--- src/rtl/net_pkg.sv ---
// Shared definitions for the network transmit path.
//   NET_DATA_W    flit payload width
//   NET_KEEP_W    byte-enable width (NET_DATA_W/8)
//   NET_RLIMIT_W  width of rate-limiter config fields and counters
//   net_flit_t    packed flit {data, keep, last}; skid buffers carry this layout
//   skid_occ_e    occupancy states of the 2-entry skid buffer
package net_pkg;

  localparam int NET_DATA_W   = 64;
  localparam int NET_KEEP_W   = 8;
  localparam int NET_RLIMIT_W = 8;

  typedef struct packed {
    logic [NET_DATA_W-1:0] data;
    logic [NET_KEEP_W-1:0] keep;
    logic                  last;
  } net_flit_t;

  localparam int NET_FLIT_W = $bits(net_flit_t);

  typedef enum logic [1:0] {
    SKID_EMPTY = 2'd0,
    SKID_ONE   = 2'd1,
    SKID_FULL  = 2'd2
  } skid_occ_e;

endpackage

--- src/rtl/net_skid_buffer.sv ---
// 2-entry registered ready/valid slice, FIFO order.
// Both push_ready and pop_valid come straight from flops, so there is no
// combinational path from pop_ready back to push_ready.
//   clock, reset           clock, asynchronous active-low reset
//   push_valid/ready/data  upstream handshake (payload W bits)
//   pop_valid/ready/data   downstream handshake; pop_data is the head entry
module net_skid_buffer
  import net_pkg::*;
#(
  parameter int W = NET_FLIT_W
) (
  input  logic         clock,
  input  logic         reset,
  input  logic         push_valid,
  output logic         push_ready,
  input  logic [W-1:0] push_data,
  output logic         pop_valid,
  input  logic         pop_ready,
  output logic [W-1:0] pop_data
);

  logic [W-1:0] ent0_p1;
  logic [W-1:0] ent1_p1;
  skid_occ_e    occ_p1;
  logic         vld_p1;
  logic         not_full_p1;
  logic         push;
  logic         pop;

  assign push_ready = not_full_p1;
  assign pop_valid  = vld_p1;
  assign pop_data   = ent0_p1;
  assign push       = push_valid & not_full_p1;
  assign pop        = vld_p1 & pop_ready;

  // stage p1: entry storage and occupancy; ent0 is always the head
  always_ff @(posedge clock or negedge reset) begin
    if (!reset) begin
      occ_p1      <= SKID_EMPTY;
      vld_p1      <= 1'b0;
      not_full_p1 <= 1'b1;
      ent0_p1     <= '0;
      ent1_p1     <= '0;
    end else begin
      case (occ_p1)
        SKID_EMPTY: begin
          if (push) begin
            ent0_p1 <= push_data;
            occ_p1  <= SKID_ONE;
            vld_p1  <= 1'b1;
          end
        end
        SKID_ONE: begin
          if (push && pop) begin
            // head leaves and the new flit takes its place; occupancy stays 1
            ent0_p1 <= push_data;
          end else if (push) begin
            ent1_p1     <= push_data;
            occ_p1      <= SKID_FULL;
            not_full_p1 <= 1'b0;
          end else if (pop) begin
            occ_p1 <= SKID_EMPTY;
            vld_p1 <= 1'b0;
          end
        end
        SKID_FULL: begin
          // push is impossible here because push_ready is low
          if (pop) begin
            ent0_p1     <= ent1_p1;
            occ_p1      <= SKID_ONE;
            not_full_p1 <= 1'b1;
          end
        end
        default: begin
          occ_p1      <= SKID_EMPTY;
          vld_p1      <= 1'b0;
          not_full_p1 <= 1'b1;
        end
      endcase
    end
  end

endmodule

--- src/rtl/net_tx_rate_limiter.sv ---
// NIC transmit gate: admits flits toward the network port only while the
// token bucket holds a token, then forwards them through a 2-entry skid buffer.
//   clock, reset                          clock, asynchronous active-low reset
//   in_valid/in_ready/in_data/keep/last   flits from the NIC send path
//   out_valid/out_ready/out_data/keep/last flits to the network port
//   rlimit_inc     tokens added per refill tick
//   rlimit_period  cycles between ticks (0 behaves as 1)
//   rlimit_size    bucket capacity (0 blocks all traffic)
//   tokens         current token count
// Configuration is used live every cycle. One token is spent per accepted
// flit regardless of keep; packets may be throttled between flits.
module net_tx_rate_limiter
  import net_pkg::*;
#(
  parameter int DATA_W = NET_DATA_W,
  parameter int KEEP_W = NET_KEEP_W,   // must equal DATA_W/8
  parameter int CNT_W  = NET_RLIMIT_W
) (
  input  logic              clock,
  input  logic              reset,
  input  logic              in_valid,
  output logic              in_ready,
  input  logic [DATA_W-1:0] in_data,
  input  logic [KEEP_W-1:0] in_keep,
  input  logic              in_last,
  output logic              out_valid,
  input  logic              out_ready,
  output logic [DATA_W-1:0] out_data,
  output logic [KEEP_W-1:0] out_keep,
  output logic              out_last,
  input  logic [CNT_W-1:0]  rlimit_inc,
  input  logic [CNT_W-1:0]  rlimit_period,
  input  logic [CNT_W-1:0]  rlimit_size,
  output logic [CNT_W-1:0]  tokens
);

  // payload layout matches net_flit_t: {data, keep, last}
  localparam int PAY_W = DATA_W + KEEP_W + 1;

  logic [CNT_W-1:0] tokens_p0;
  logic [CNT_W-1:0] pcnt_p0;
  logic [CNT_W-1:0] period_eff;
  logic [CNT_W:0]   tokens_sum;
  logic             tick;
  logic             have_token;
  logic             skid_ready;
  logic             accept;
  logic [PAY_W-1:0] pay_in;
  logic [PAY_W-1:0] pay_out;

  // Clamp the widened token sum to the bucket capacity.
  function automatic logic [CNT_W-1:0] sat_tokens(input logic [CNT_W:0]   t,
                                                   input logic [CNT_W-1:0] cap);
    if (t > {1'b0, cap}) return cap;
    return t[CNT_W-1:0];
  endfunction

  assign period_eff = (rlimit_period == '0) ? CNT_W'(1) : rlimit_period;
  // >= rather than == so a period shrunk below the current count ticks at once
  assign tick       = (pcnt_p0 >= (period_eff - CNT_W'(1)));
  assign have_token = (tokens_p0 != '0);
  assign in_ready   = have_token & skid_ready;
  assign accept     = in_valid & in_ready;

  // accept implies tokens_p0 >= 1, so the subtraction never underflows
  assign tokens_sum = {1'b0, tokens_p0}
                    - {{CNT_W{1'b0}}, accept}
                    + (tick ? {1'b0, rlimit_inc} : {(CNT_W+1){1'b0}});

  // stage p0: token bucket and refill period counter
  always_ff @(posedge clock or negedge reset) begin
    if (!reset) begin
      tokens_p0 <= '0;
      pcnt_p0   <= '0;
    end else begin
      tokens_p0 <= sat_tokens(tokens_sum, rlimit_size);
      pcnt_p0   <= tick ? '0 : (pcnt_p0 + CNT_W'(1));
    end
  end

  assign tokens = tokens_p0;
  assign pay_in = {in_data, in_keep, in_last};

  // stage p1: registered output slice
  net_skid_buffer #(
    .W (PAY_W)
  ) u_skid (
    .clock      (clock),
    .reset      (reset),
    .push_valid (in_valid & have_token),
    .push_ready (skid_ready),
    .push_data  (pay_in),
    .pop_valid  (out_valid),
    .pop_ready  (out_ready),
    .pop_data   (pay_out)
  );

  assign {out_data, out_keep, out_last} = pay_out;

endmodule

--- config.mk ---
export PLATFORM = asap7
export DESIGN_NAME = net_tx_rate_limiter
export DESIGN_NICKNAME = d
export VERILOG_FILES = /design/src/rtl/net_pkg.sv /design/src/rtl/net_skid_buffer.sv /design/src/rtl/net_tx_rate_limiter.sv
export SDC_FILE = /design/constraint.sdc
export NUM_CORES = 1
export LEC_CHECK = 0
export BUFFER_PORTS_ARGS = -buffer_cell BUFx4_ASAP7_75t_R
export CORE_ASPECT_RATIO = 1.5
export CORE_MARGIN = 1
export CORE_UTILIZATION = 40
export CORNER = TC
export CTS_CLUSTER_DIAMETER = 5
export CTS_CLUSTER_SIZE = 30
export DETAILED_ROUTE_END_ITERATION = 8
export PLACE_DENSITY_LB_ADDON = 0.3
export SETUP_SLACK_MARGIN = 30.0
export SLEW_MARGIN = 10
export SYNTH_ARGS = -nofsm -noshare
export SYNTH_HDL_FRONTEND = slang
export SYNTH_HIERARCHICAL = 1
export SYNTH_MINIMUM_KEEP_SIZE = 0
export SYNTH_SLANG_ARGS = --single-unit
--- constraint.sdc ---
# times in ps, capacitances in fF
create_clock -name clock -period 1010 [get_ports clock]
set_input_delay 202 -clock clock [delete_from_list [all_inputs] [get_ports clock]]
set_output_delay 202 -clock clock [all_outputs]
set_load 10 [all_outputs]
==> results of run 1 <==
power by group:
part           internal, W  switching (W)
Combinational     0.000355       0.000467
Sequential        0.000323      0.0000413
Clock             0.000134      0.0000912
Total             0.000813       0.000600
layout make-up:
| class | instances | share of cell area [%] |
|---|---|---|
| Clock buffer | 21 | 3.40 |
| Clock inverter | 11 | 0.697 |
| Inverter | 182 | 4.45 |
| Multi-Input combinational cell | 692 | 38.6 |
| Sequential cell | 166 | 35.0 |
| Tap cell | 172 | 2.79 |
| Tie cell | 166 | 4.03 |
| Timing Repair Buffer | 196 | 11.0 |
routing by layer:
layer  up-vias  track usage [%]
M7           -                0
M6           0                0
M5           0             2.78
M1        4267                -
M3         724             21.1
M2        6470             20.1
M4         103             2.95
Yosys cell counts (6+ instances only):
library cell	count
AND3x1	158
OA31x2	8
NOR2x1	12
NAND2x1	19
OAI21x1	10
OA21x2	14
AO21x1	242
BUFx6f	9
INVx1	181
AND2x2	24
BUFx2	68
BUFx3	10
AO22x1	7
OR2x2	15
OR3x1	24
XOR2x2	6
OA211x2	83
DFFASRHQNx1	166
AND4x1	6
XNOR2x2	20
logic make-up after synthesis:
group | Yosys count
AOI/OAI and AO/OA | 389
and+or+nand+nor | 272
buffers and inverters | 270
DFF | 166
xor gates and xnor gates | 28
adders and majority gates | 3
other | 2
per-stage QoR:
stage	total power (W)	utilization [%]	worst slack, ps
after floorplan	0.00106	-	171
after global placement	0.00118	47.5	110
after detailed placement	0.00119	47.5	103
after CTS	0.00142	49.5	179
after global routing	0.00146	49.5	155
final	0.00141	49.5	170
state kept, by name (all words and copies together) (netlist names):
signal             cells
pcnt_p0                8
tokens                 8
u_skid/pop_data       73
u_skid/ent1_p1        73
u_skid/push_ready      1
u_skid/occ_p1          2
u_skid/pop_valid       1
worst reg2reg max path, delay by kind of cell, from the launching register on:
kind | cells | stage delay (ps)
AOI/OAI and AO/OA | 11 | 427
DFF | 1 | 84
and+or+nand+nor | 2 | 70
adders and majority gates | 2 | 65
xor gates and xnor gates | 1 | 41
buffers and inverters | 1 | 18
worst max-delay path by stage:
stage	slack [ps]	end	depth (start not counted)	startpoint
3_5_place_dp	103	tokens[6]$_DFF_PN0_	19	rlimit_period[2]
5_1_grt	155	tokens[6]$_DFF_PN0_	19	rlimit_period[2]
2_1_floorplan	171	tokens[1]$_DFF_PN0_	21	rlimit_period[0]
4_1_cts	179	tokens[6]$_DFF_PN0_	19	rlimit_period[2]
6_report	170	tokens[6]$_DFF_PN0_	19	rlimit_period[2]
3_3_place_gp	110	tokens[6]$_DFF_PN0_	19	rlimit_period[2]
==> reports/summary.log, run 1 <==
qor: outcome.outcome completed
qor: timing.tns 0 ps
qor: drt.via_count 11600
qor: drt.wl_m2 1.25 mm
qor: power_and_ir_drop.p_per_area 7850 nW/µm²
qor: worst_setup_path.end_of_the_worst_register_to_register_path tokens[6]$_DFF_PN0_
qor: worst_setup_path.worst-setup-path-type in2reg
qor: cts.cts_made_buffers 17
qor: worst_setup_path.worstPathMaxFanout 26
qor: yosys.synth_comb_area_leader compound AO/OA/AOI/OAI gates
qor: cells_and_area.sequential_cell_area 62.9 µm²
qor: global_routing.grt_use_total 9.67%
qor: cts.setup_fix_bufs_post_cts 0
qor: die.placementRows 86
qor: yosys.synth_cell_type_count 44
qor: yosys.synth_warnings 33
qor: cts.cts.repair.resized 0
qor: cts.ctsHoldBuffers 0
qor: worst_setup_path.crit_family compound AO/OA/AOI/OAI gates
qor: timing.final_hold_viol_count 0
qor: cells_and_area.finalNonFillerCells 1606
qor: cts.root_buffer BUFx8
qor: cts.clkSinkCount 166
qor: cts.htree_num_levels 4
qor: cells_and_area.antenna_cells 0
qor: worst_setup_path.worstPathCellList BUFx4 > OR4x1 > AO211x2 > NAND3x1 > OA221x2 > OA31x2 > OA31x2 > INVx1 > AOI21x1 > FAx1 > AND2x2 > MAJx2 > AO211x2 > OA211x2 > XOR2x2 > AO22x1 > AO221x1 > AND2x2 > AO21x1
qor: drt.wl 3.61 mm
qor: worst_setup_path.reg2reg_from pcnt_p0[6]$_DFF_PN0_
qor: cells_and_area.drive_above_1_share 29.1%
qor: worst_setup_path.crit_path_start_kind input pin
qor: timing.clock_skew 7.60 ps
qor: yosys.yosys.area_share.simple 16.5%
qor: cells_and_area.design.final.nets 1523
qor: worst_setup_path.cp_slowest_stage_delay 72 ps
qor: cts.clk_path_buf_depth 2
qor: drt.1st_pass_router_iterations 4
qor: worst_setup_path.r2r_slack 282 ps
qor: cells_and_area.layout.filler_cells 1861
qor: yosys.ys_async_sr_fraction 100%
qor: timing.timing.max_slew.rel_slack 12.2%
qor: yosys.netlist.area_leader.share 42.6%
qor: drt.route.top_layer_used M5
qor: yosys.synth.top_cells.by_area DFFASRHQNx1, AO21x1, AND3x1
qor: yosys.synth-xor-area-share 3.06%
qor: cells_and_area.flow.area_growth_from_synthesis 21.8%
qor: drt.route.m3.wl 1.91 mm
qor: cells_and_area.multi_input_comb_area 69.5 µm²
qor: hold_path.min_delay_path_depth 2
qor: yosys.top_ff_cell_synth DFFASRHQNx1
qor: placement.dpl-instance-area 173 µm²
qor: worst_setup_path.worstPathBufferInverterCount 2
qor: job.max_cap_violations 0
qor: yosys.synth_largest_area_cell DFFASRHQNx1
qor: cells_and_area.layout.cells.most_common AO21x1
qor: power_and_ir_drop.power_leakage 128 nW
qor: die.dieArea 452 µm²
qor: cts.tritoncts_clock_tree built
qor: timing.tightest_slew 281 ps
qor: drt.wire_per_inst 2.25 µm
qor: drt.post_drt_via_cell_ratio 7.20
qor: cts.clk_transition_reported_paths 16 ps
qor: global_routing.grt_pass1_wl 5.63 mm
qor: die.io_pins 184
qor: cells_and_area.most-common-layout-cells AO21x1, BUFx4, INVx1
qor: placement.dp.cells 1574
qor: drt.drt.antenna.violating_nets 0
qor: timing.setup-violations-final 0
qor: die.floorplan.initialDensity 40.6%
qor: global_routing.first_global_vias 10700
qor: hold_path.min-delay-start u_skid/ent1_p1[0]$_DFFE_PN0P_
qor: die.core_area 364 µm²
qor: yosys.synth_adder_area_share 0.316%
qor: timing.layout_worst_path_cycle_share 83.1%
qor: timing.final-max-slew-violation-count 0
qor: worst_setup_path.crit_slowest_cell AO221x1
qor: worst_setup_path.cp.arrival 893 ps
qor: cells_and_area.finalInstanceArea 180 µm²
qor: drt.drc_errors 0
qor: yosys.postSynthAreaPerCell 0.131 µm²
qor: placement.place.gp.congestion 0.535
qor: global_routing.globalRouteOverflowTotal 0
qor: yosys.synth-seq-cells 166
qor: timing.whs 69.9 ps
qor: drt.detailedRoute.firstIterationViolations 275
qor: yosys.post_synth_instance_area 148 µm²
qor: placement.hpwl 2.26 mm
qor: yosys.synth_sequential_area_ratio 42.6%
qor: die.die_width 17.7 µm
qor: global_routing.grt_max_degree 79
qor: timing.grt_setup_unrepaired no
qor: placement.numPortBuffers 183
qor: worst_setup_path.cp_data_required_time 1063 ps
qor: worst_setup_path.kind_of_end_point_of_the_critical_path flop
qor: hold_path.timing.hold.worst.class reg2reg
qor: cts.clk_latency 81 ps
qor: timing.achievable-frequency 1190 MHz
qor: worst_setup_path.r2r_cells 17
qor: yosys.compound_gate_portion_of_the_synthesized_area 27.1%
qor: drt.detailroute.wirelength.m4 335 µm
qor: hold_path.timing.hold.worst_endpoint u_skid/ent1_p1[0]$_DFFE_PN0P_
qor: yosys.post_synthesis_instance_total 1130
qor: power_and_ir_drop.max-vdd-ir-drop 2870 µV
qor: timing.post-route-min-period 840 ps
qor: die.die_y 25.5 µm
(Power assumes the default switching activity.)
==> run 2: changes to the inputs <==
- clock period: 1010 -> 870 ps (I/O delays scaled with it)
==> run 2 against run 1 <==
Routed wire length shrank 0.36%; combinational power is 16% higher; register-to-register slack lost 100 ps; flip-flop and latch count did not move; sequential share of layout area about the same; sequential power up 17%; total power up 16%; clock skew rose by 3.1 ps; global-route usage hardly changed; clock-buffer cell count did not move; non-clock buffer count stayed put.
==> reports/summary.log, run 2 (synthesized netlist as in run 1, its figures left out) <==
qor: worst_setup_path.cp.arrival 840 ps [-53 ps]
qor: worst_setup_path.cp.depth 17 [-2]
qor: cts.clkSinkCount 166 [unchanged]
qor: drt.wl 3.59 mm [-0.36%]
qor: worst_setup_path.cp_data_required_time 924 ps [-139 ps]
qor: global_routing.grt_use_total 9.64% [-0.028 points]
qor: cts.clk_path_buf_depth 2 [unchanged]
qor: cells_and_area.sequential_cell_area 62.9 µm² [unchanged]
qor: global_routing.globalRouteOverflowTotal 0 [unchanged]
qor: timing.least_setup_slack_across_all_paths_after_layout 83.6 ps [-86.7 ps]
qor: cts.ctsHoldBuffers 0 [unchanged]
qor: power_and_ir_drop.max-vdd-ir-drop 3210 µV [+12%]
qor: cts.clk_latency 84 ps [+2 ps]
qor: global_routing.grt_pass1_wl 5.62 mm [-0.27%]
qor: job.max_cap_violations 0 [unchanged]
qor: cells_and_area.flow.area_growth_from_synthesis 21.9% [about the same]
qor: drt.detailroute.wirelength.m4 320 µm [-4.5%]
qor: hold_path.min-delay-start u_skid/ent1_p1[63]$_DFFE_PN0P_
qor: timing.timing.max_slew.rel_slack 19.4% [+7.1 points]
qor: timing.tns 0 ps [unchanged]
qor: drt.drt.antenna.violating_nets 0 [unchanged]
qor: worst_setup_path.crit_slowest_cell AO221x1
qor: cts.root_buffer BUFx8
qor: drt.detailedRoute.firstIterationViolations 274 [-0.36%]
qor: outcome.outcome completed
qor: worst_setup_path.r2r_cells 15 [-2]
qor: worst_setup_path.worstPathBufferInverterCount 2 [unchanged]
qor: worst_setup_path.r2r_slack 181 ps [-101 ps]
qor: cts.tritoncts_clock_tree built
qor: global_routing.grt_max_degree 79 [unchanged]
qor: placement.place.gp.congestion 0.539 [+0.71%]
qor: placement.dpl_worst_slack 13.0 ps [-90.3 ps]
qor: worst_setup_path.crit_path_start_kind input pin
qor: timing.post-route-min-period 786 ps
qor: cts.cts_made_buffers 17 [unchanged]
qor: power_and_ir_drop.p_per_area 9080 nW/µm² [+16%]
qor: cells_and_area.drive_above_1_share 29.1% [unchanged]
qor: drt.drc_errors 0 [unchanged]
qor: timing.setup-violations-final 0 [unchanged]
qor: drt.route.top_layer_used M5
qor: worst_setup_path.crit_family compound AO/OA/AOI/OAI gates
qor: timing.final_hold_viol_count 0 [unchanged]
qor: cts.cts.repair.resized 0 [unchanged]
qor: cells_and_area.design.final.nets 1523 [unchanged]
qor: drt.via_count 11600 [+0.17%]
qor: timing.tightest_slew 258 ps [-22.9 ps]
qor: worst_setup_path.worstPathCellList BUFx4 > OR4x1 > OA21x2 > OA31x2 > OA221x2 > OA31x2 > BUFx3 > OR3x2 > XNOR2x1 > OA211x2 > AO211x2 > OA211x2 > XOR2x2 > AO22x1 > AO221x1 > AND2x2 > AO21x1
qor: worst_setup_path.startpoint rlimit_period[2]
qor: die.core_area 364 µm² [unchanged]
qor: global_routing.first_global_vias 10700 [+0.25%]
qor: die.io_pins 184 [unchanged]
qor: die.die_width 17.7 µm [unchanged]
qor: timing.final-max-slew-violation-count 0 [unchanged]
qor: worst_setup_path.kind_of_end_point_of_the_critical_path flop
qor: cells_and_area.multi_input_comb_area 69.5 µm² [unchanged]
qor: cts.htree_num_levels 4 [unchanged]
qor: cts.setup_fix_bufs_post_cts 0 [unchanged]
qor: worst_setup_path.reg2reg_from pcnt_p0[6]$_DFF_PN0_
qor: hold_path.timing.hold.worst.class reg2reg
qor: die.placementRows 86 [unchanged]
qor: drt.route.m3.wl 1.88 mm [-1.3%]
qor: cells_and_area.layout.filler_cells 1941 [+4.3%]
qor: placement.hpwl 2.29 mm [+1.3%]
qor: timing.grt_setup_unrepaired no
qor: timing.layout_worst_path_cycle_share 90.4%
qor: drt.wl_m2 1.28 mm [+2.2%]
qor: timing.clock_skew 10.7 ps [+3.14 ps]
qor: worst_setup_path.cp_slowest_stage_delay 70 ps [about the same]
qor: power_and_ir_drop.power_leakage 128 nW [-0.28%]
qor: die.dieArea 452 µm² [unchanged]
qor: worst_setup_path.cp-endpoint tokens[6]$_DFF_PN0_
qor: worst_setup_path.worstPathMaxFanout 16 [-38%]
qor: die.floorplan.initialDensity 40.6% [unchanged]
qor: cells_and_area.most-common-layout-cells AO21x1, BUFx4, INVx1
qor: cells_and_area.layout.cells.most_common AO21x1
qor: worst_setup_path.worst-setup-path-type in2reg
qor: drt.1st_pass_router_iterations 4 [unchanged]
qor: worst_setup_path.end_of_the_worst_register_to_register_path tokens[6]$_DFF_PN0_
qor: die.die_y 25.5 µm [unchanged]
qor: cts.clk_transition_reported_paths 14 ps [-2 ps]
qor: placement.numPortBuffers 183 [unchanged]
qor: drt.post_drt_via_cell_ratio 7.21 [+0.17%]
qor: cells_and_area.antenna_cells 0 [unchanged]
qor: drt.wire_per_inst 2.24 µm [-0.36%]
qor: timing.achievable-frequency 1270 MHz
[run 2: changes by cell type in the layout (fill, tap and decap cells not counted)]
cell and delta:
BUFx10 -2, BUFx2 +1, BUFx8 +1, CKINVDCx6p67 +1, INVx3 +2, INVx4 -3
INVx5 -1, INVx6 +1
[run 2: per-stage QoR]
stage          hold WS (ps)  utilization, %  cells  power, W  instance area [µm²]
6_report               70.0            49.5   1606   0.00163                  180
5_1_grt                71.0            49.5   1606   0.00169                  180
4_1_cts                69.7            49.5   1606   0.00164                  180
3_3_place_gp           69.6            47.5   1574   0.00137                  173
3_5_place_dp           69.7            47.5   1574   0.00138                  173
2_1_floorplan          68.1               -   1294   0.00123                  155
[run 2: routing by layer]
metal  global-route usage (%)  vias up
M5                       2.72        0
M3                       21.1      731
M4                       2.81      105
M6                          0        0
M2                       20.2     6483
M7                          0        -
M1                          -     4265
[run 2: worst min path at each step]
stage,to,slack [ps],cells past startpoint
detailed placement,u_skid/ent1_p1[34]$_DFFE_PN0P_,70,2
CTS,u_skid/ent1_p1[34]$_DFFE_PN0P_,70,2
floorplan,u_skid/ent1_p1[72]$_DFFE_PN0P_,68,2
global placement,u_skid/ent1_p1[19]$_DFFE_PN0P_,70,2
finish,u_skid/ent1_p1[63]$_DFFE_PN0P_,70,2
global route,u_skid/ent1_p1[72]$_DFFE_PN0P_,71,2
[run 2: tightest hold or removal path: cells and delay by family, from the launching register on]
family | cells | cell delay [ps]
DFF | 1 | 52
AOI/OAI and AO/OA | 1 | 21
buffers and inverters | 1 | 11
[run 2: layout make-up]
cell class                 instances  share of cell area [%]
tie                              166                    4.03
inverter                         182                    4.45
timing repair buffer             196                    11.0
sequential                       166                    35.0
multi-input combinational        692                    38.6
tap                              172                    2.79
clock buffer                      21                    3.31
clock inverter                    11                   0.834
[run 2: power by group]
group          switching [W]  internal (W)
logic               0.000537      0.000414
clock network       0.000105      0.000151
registers          0.0000515      0.000375
==> run 3: changes to the inputs <==
--- a/config.mk
+++ b/config.mk
@@ -7,4 +7,6 @@
 export LEC_CHECK = 0
 export BUFFER_PORTS_ARGS = -buffer_cell BUFx4_ASAP7_75t_R
+export CELL_PAD_IN_SITES_DETAIL_PLACEMENT = 1
+export CELL_PAD_IN_SITES_GLOBAL_PLACEMENT = 1
 export CORE_ASPECT_RATIO = 1.5
 export CORE_MARGIN = 1
==> constraint.sdc (replaced) <==
# times in ps, capacitances in fF
create_clock -name clock -period 870 [get_ports clock]
set_input_delay 130.5 -clock clock [delete_from_list [all_inputs] [get_ports clock]]
set_output_delay 130.5 -clock clock [all_outputs]
set_load 10 [all_outputs]
==> run 3 against run 2 <==
Hold slack got worse by 11 ps; total power is 0.49% higher; utilization shrank 0.10 points; critical endpoint unchanged; sequential share of layout area increased by 0.074 points; register-to-register slack improved by 5 ps; sequential power is essentially flat; critical path depth increased by 1.
==> reports/summary.log, run 3 (synthesized netlist as in run 1, its figures left out) <==
qor: drt.detailedRoute.firstIterationViolations 289 [+5.5%]
qor: cts.ctsHoldBuffers 0 [unchanged]
qor: drt.wl 3.80 mm [+5.7%]
qor: cells_and_area.antenna_cells 0 [unchanged]
qor: cells_and_area.flow.area_growth_from_synthesis 21.6%
qor: drt.1st_pass_router_iterations 4 [unchanged]
qor: outcome.outcome completed
qor: cells_and_area.design.final.nets 1523 [unchanged]
qor: cts.tritoncts_clock_tree built
qor: worst_setup_path.cp_data_required_time 925 ps [about the same]
qor: global_routing.grt.m2_usage 20.3% [+0.058 points]
qor: die.die_width 17.7 µm [unchanged]
qor: die.core_area 364 µm² [unchanged]
qor: cts.clk_path_buf_depth 2 [unchanged]
qor: power_and_ir_drop.max-vdd-ir-drop 2940 µV [-8.4%]
qor: timing.timing.max_slew.rel_slack 14.6% [-4.8 points]
qor: global_routing.grt.m3_usage 22.9% [+1.8 points]
qor: worst_setup_path.cp.arrival 785 ps [-55 ps]
qor: cells_and_area.drive_above_1_share 29.1% [unchanged]
qor: cts.root_buffer BUFx8
qor: worst_setup_path.worstPathCellList BUFx4 > OR4x1 > OA21x2 > OA31x2 > OA221x2 > OA31x2 > OR4x1 > AOI21x1 > FAx1 > AND2x2 > MAJx2 > AO211x2 > OA211x2 > XOR2x2 > AO22x1 > AO221x1 > AND2x2 > AO21x1
qor: cts.setup_fix_bufs_post_cts 0 [unchanged]
qor: timing.setup-violations-final 0 [unchanged]
qor: drt.via_count 11500 [-0.66%]
qor: global_routing.grt_use_total 10.2% [+0.57 points]
qor: cts.cts.repair.resized 0 [unchanged]
qor: cts.cts_made_buffers 17 [unchanged]
qor: placement.place.gp.congestion 0.522 [-3.0%]
qor: timing.least_setup_slack_across_all_paths_after_layout 140 ps [+56.0 ps]
qor: cells_and_area.layout.filler_cells 2508 [+29%]
qor: worst_setup_path.kind_of_end_point_of_the_critical_path flop
qor: die.io_pins 184 [unchanged]
qor: drt.drc_errors 0 [unchanged]
qor: timing.final_hold_viol_count 0 [unchanged]
qor: power_and_ir_drop.power_leakage 128 nW [about the same]
qor: placement.dpl_worst_slack 66.4 ps [+53.4 ps]
qor: drt.drt.antenna.violating_nets 0 [unchanged]
qor: timing.clock_skew 8.31 ps [-2.44 ps]
qor: hold_path.timing.hold.worst.class in2async
qor: worst_setup_path.worst-setup-path-type in2reg
qor: cts.htree_num_levels 4 [unchanged]
qor: timing.tns 0 ps [unchanged]
qor: timing.grt_setup_unrepaired no
qor: global_routing.grt_pass1_wl 5.95 mm [+5.9%]
qor: cells_and_area.layout.cells.most_common AO21x1
qor: power_and_ir_drop.p_per_area 9140 nW/µm² [+0.70%]
qor: timing.post-route-min-period 730 ps [-56.0 ps]
qor: worst_setup_path.cp_slowest_stage_delay 72 ps [+2 ps]
qor: global_routing.globalRouteOverflowTotal 0 [unchanged]
qor: cts.clk_transition_reported_paths 16 ps [+2 ps]
qor: worst_setup_path.crit_path_start_kind input pin
qor: die.floorplan.initialDensity 40.6% [unchanged]
qor: global_routing.grt_most_used_layer M3
qor: cells_and_area.most-common-layout-cells AO21x1, BUFx4, INVx1
qor: die.die_y 25.5 µm [unchanged]
qor: placement.numPortBuffers 183 [unchanged]
qor: die.placementRows 86 [unchanged]
qor: drt.wire_per_inst 2.36 µm [+5.7%]
qor: worst_setup_path.worstPathMaxFanout 12 [-4]
qor: global_routing.grt_max_degree 87 [+10%]
qor: drt.post_drt_via_cell_ratio 7.17 [-0.66%]
qor: cts.clk_latency 81 ps [-2 ps]
qor: timing.tightest_slew 273 ps [+15.3 ps]
qor: timing.layout_worst_path_cycle_share 84.0% [-6.4 points]
qor: global_routing.first_global_vias 11300 [+5.4%]
qor: placement.hpwl 2.42 mm [+5.7%]
qor: cts.clkSinkCount 166 [unchanged]
qor: timing.achievable-frequency 1370 MHz [+7.7%]
qor: timing.final-max-slew-violation-count 0 [unchanged]
qor: job.max_cap_violations 0 [unchanged]
qor: die.dieArea 452 µm² [unchanged]
qor: global_routing.m4_demand_to_capacity_share_in_global_routing 3.81% [+1.0 points]
qor: worst_setup_path.crit_slowest_cell AO221x1
-- run 3: cell type report --
class	instances	area (µm²)	area share, %
clock buffer	24	6.31	3.51
clock inverter	8	0.758	0.422
inverter	182	8.00	4.46
multi-input combinational	692	69.5	38.7
sequential	166	62.9	35.0
tap	172	5.02	2.79
tie	166	7.26	4.04
timing repair buffer	196	19.9	11.1
-- run 3: where the power goes --
| group | switching [W] | internal (W) | total, W |
|---|---|---|---|
| Clock | 0.000101 | 0.000156 | 0.000257 |
| Sequential | 0.0000492 | 0.000375 | 0.000425 |
| Combinational | 0.000547 | 0.000413 | 0.000960 |
| Total | 0.000697 | 0.000945 | 0.00164 |
-- run 3: final timing paths --
| path | startpoint | end | slack [ps] | depth (start not counted) |
|---|---|---|---|---|
| worst max-delay path | rlimit_period[2] | tokens[6]$_DFF_PN0_ | 140 | 18 |
| max in group asynchronous | reset | u_skid/push_ready$_DFFE_PN1P_ | 553 | 2 |
| min in group clock | u_skid/ent1_p1[25]$_DFFE_PN0P_ | u_skid/ent1_p1[25]$_DFFE_PN0P_ | 70 | 2 |
| worst min register to register | u_skid/ent1_p1[25]$_DFFE_PN0P_ | u_skid/ent1_p1[25]$_DFFE_PN0P_ | 70 | 2 |
| worst max register to register | pcnt_p0[7]$_DFF_PN0_ | tokens[6]$_DFF_PN0_ | 186 | 17 |
| worst min-delay path | reset | tokens[1]$_DFF_PN0_ | 59 | 1 |
-- run 3: layer usage --
metal / wire, µm / up-vias
M2: 1330 / 6550
M6: 0 / 0
M1: - / 4266
M7: 0 / -
M4: 339 / 100
M5: 105 / 0
M3: 2030 / 592
-- run 3: worst max-delay path, delay by kind of cell --
family	cells	cell delay, ps
adder cells (fa/ha/maj)	2	64
XOR/XNOR	1	41
buffers and inverters	1	28
AND/OR/NAND/NOR	4	173
AO/OA/AOI/OAI	10	341
-- run 3: through the flow --
stage	std cells	cell area, µm²	hold WS [ps]	total power (W)	util, %
floorplan	1294	155	68.1	0.00123	-
global placement	1574	173	69.6	0.00138	47.5
detailed placement	1574	173	70.0	0.00139	47.5
CTS	1606	180	70.1	0.00165	49.4
global route	1606	180	70.1	0.00170	49.4
finish	1606	180	59.4	0.00164	49.4
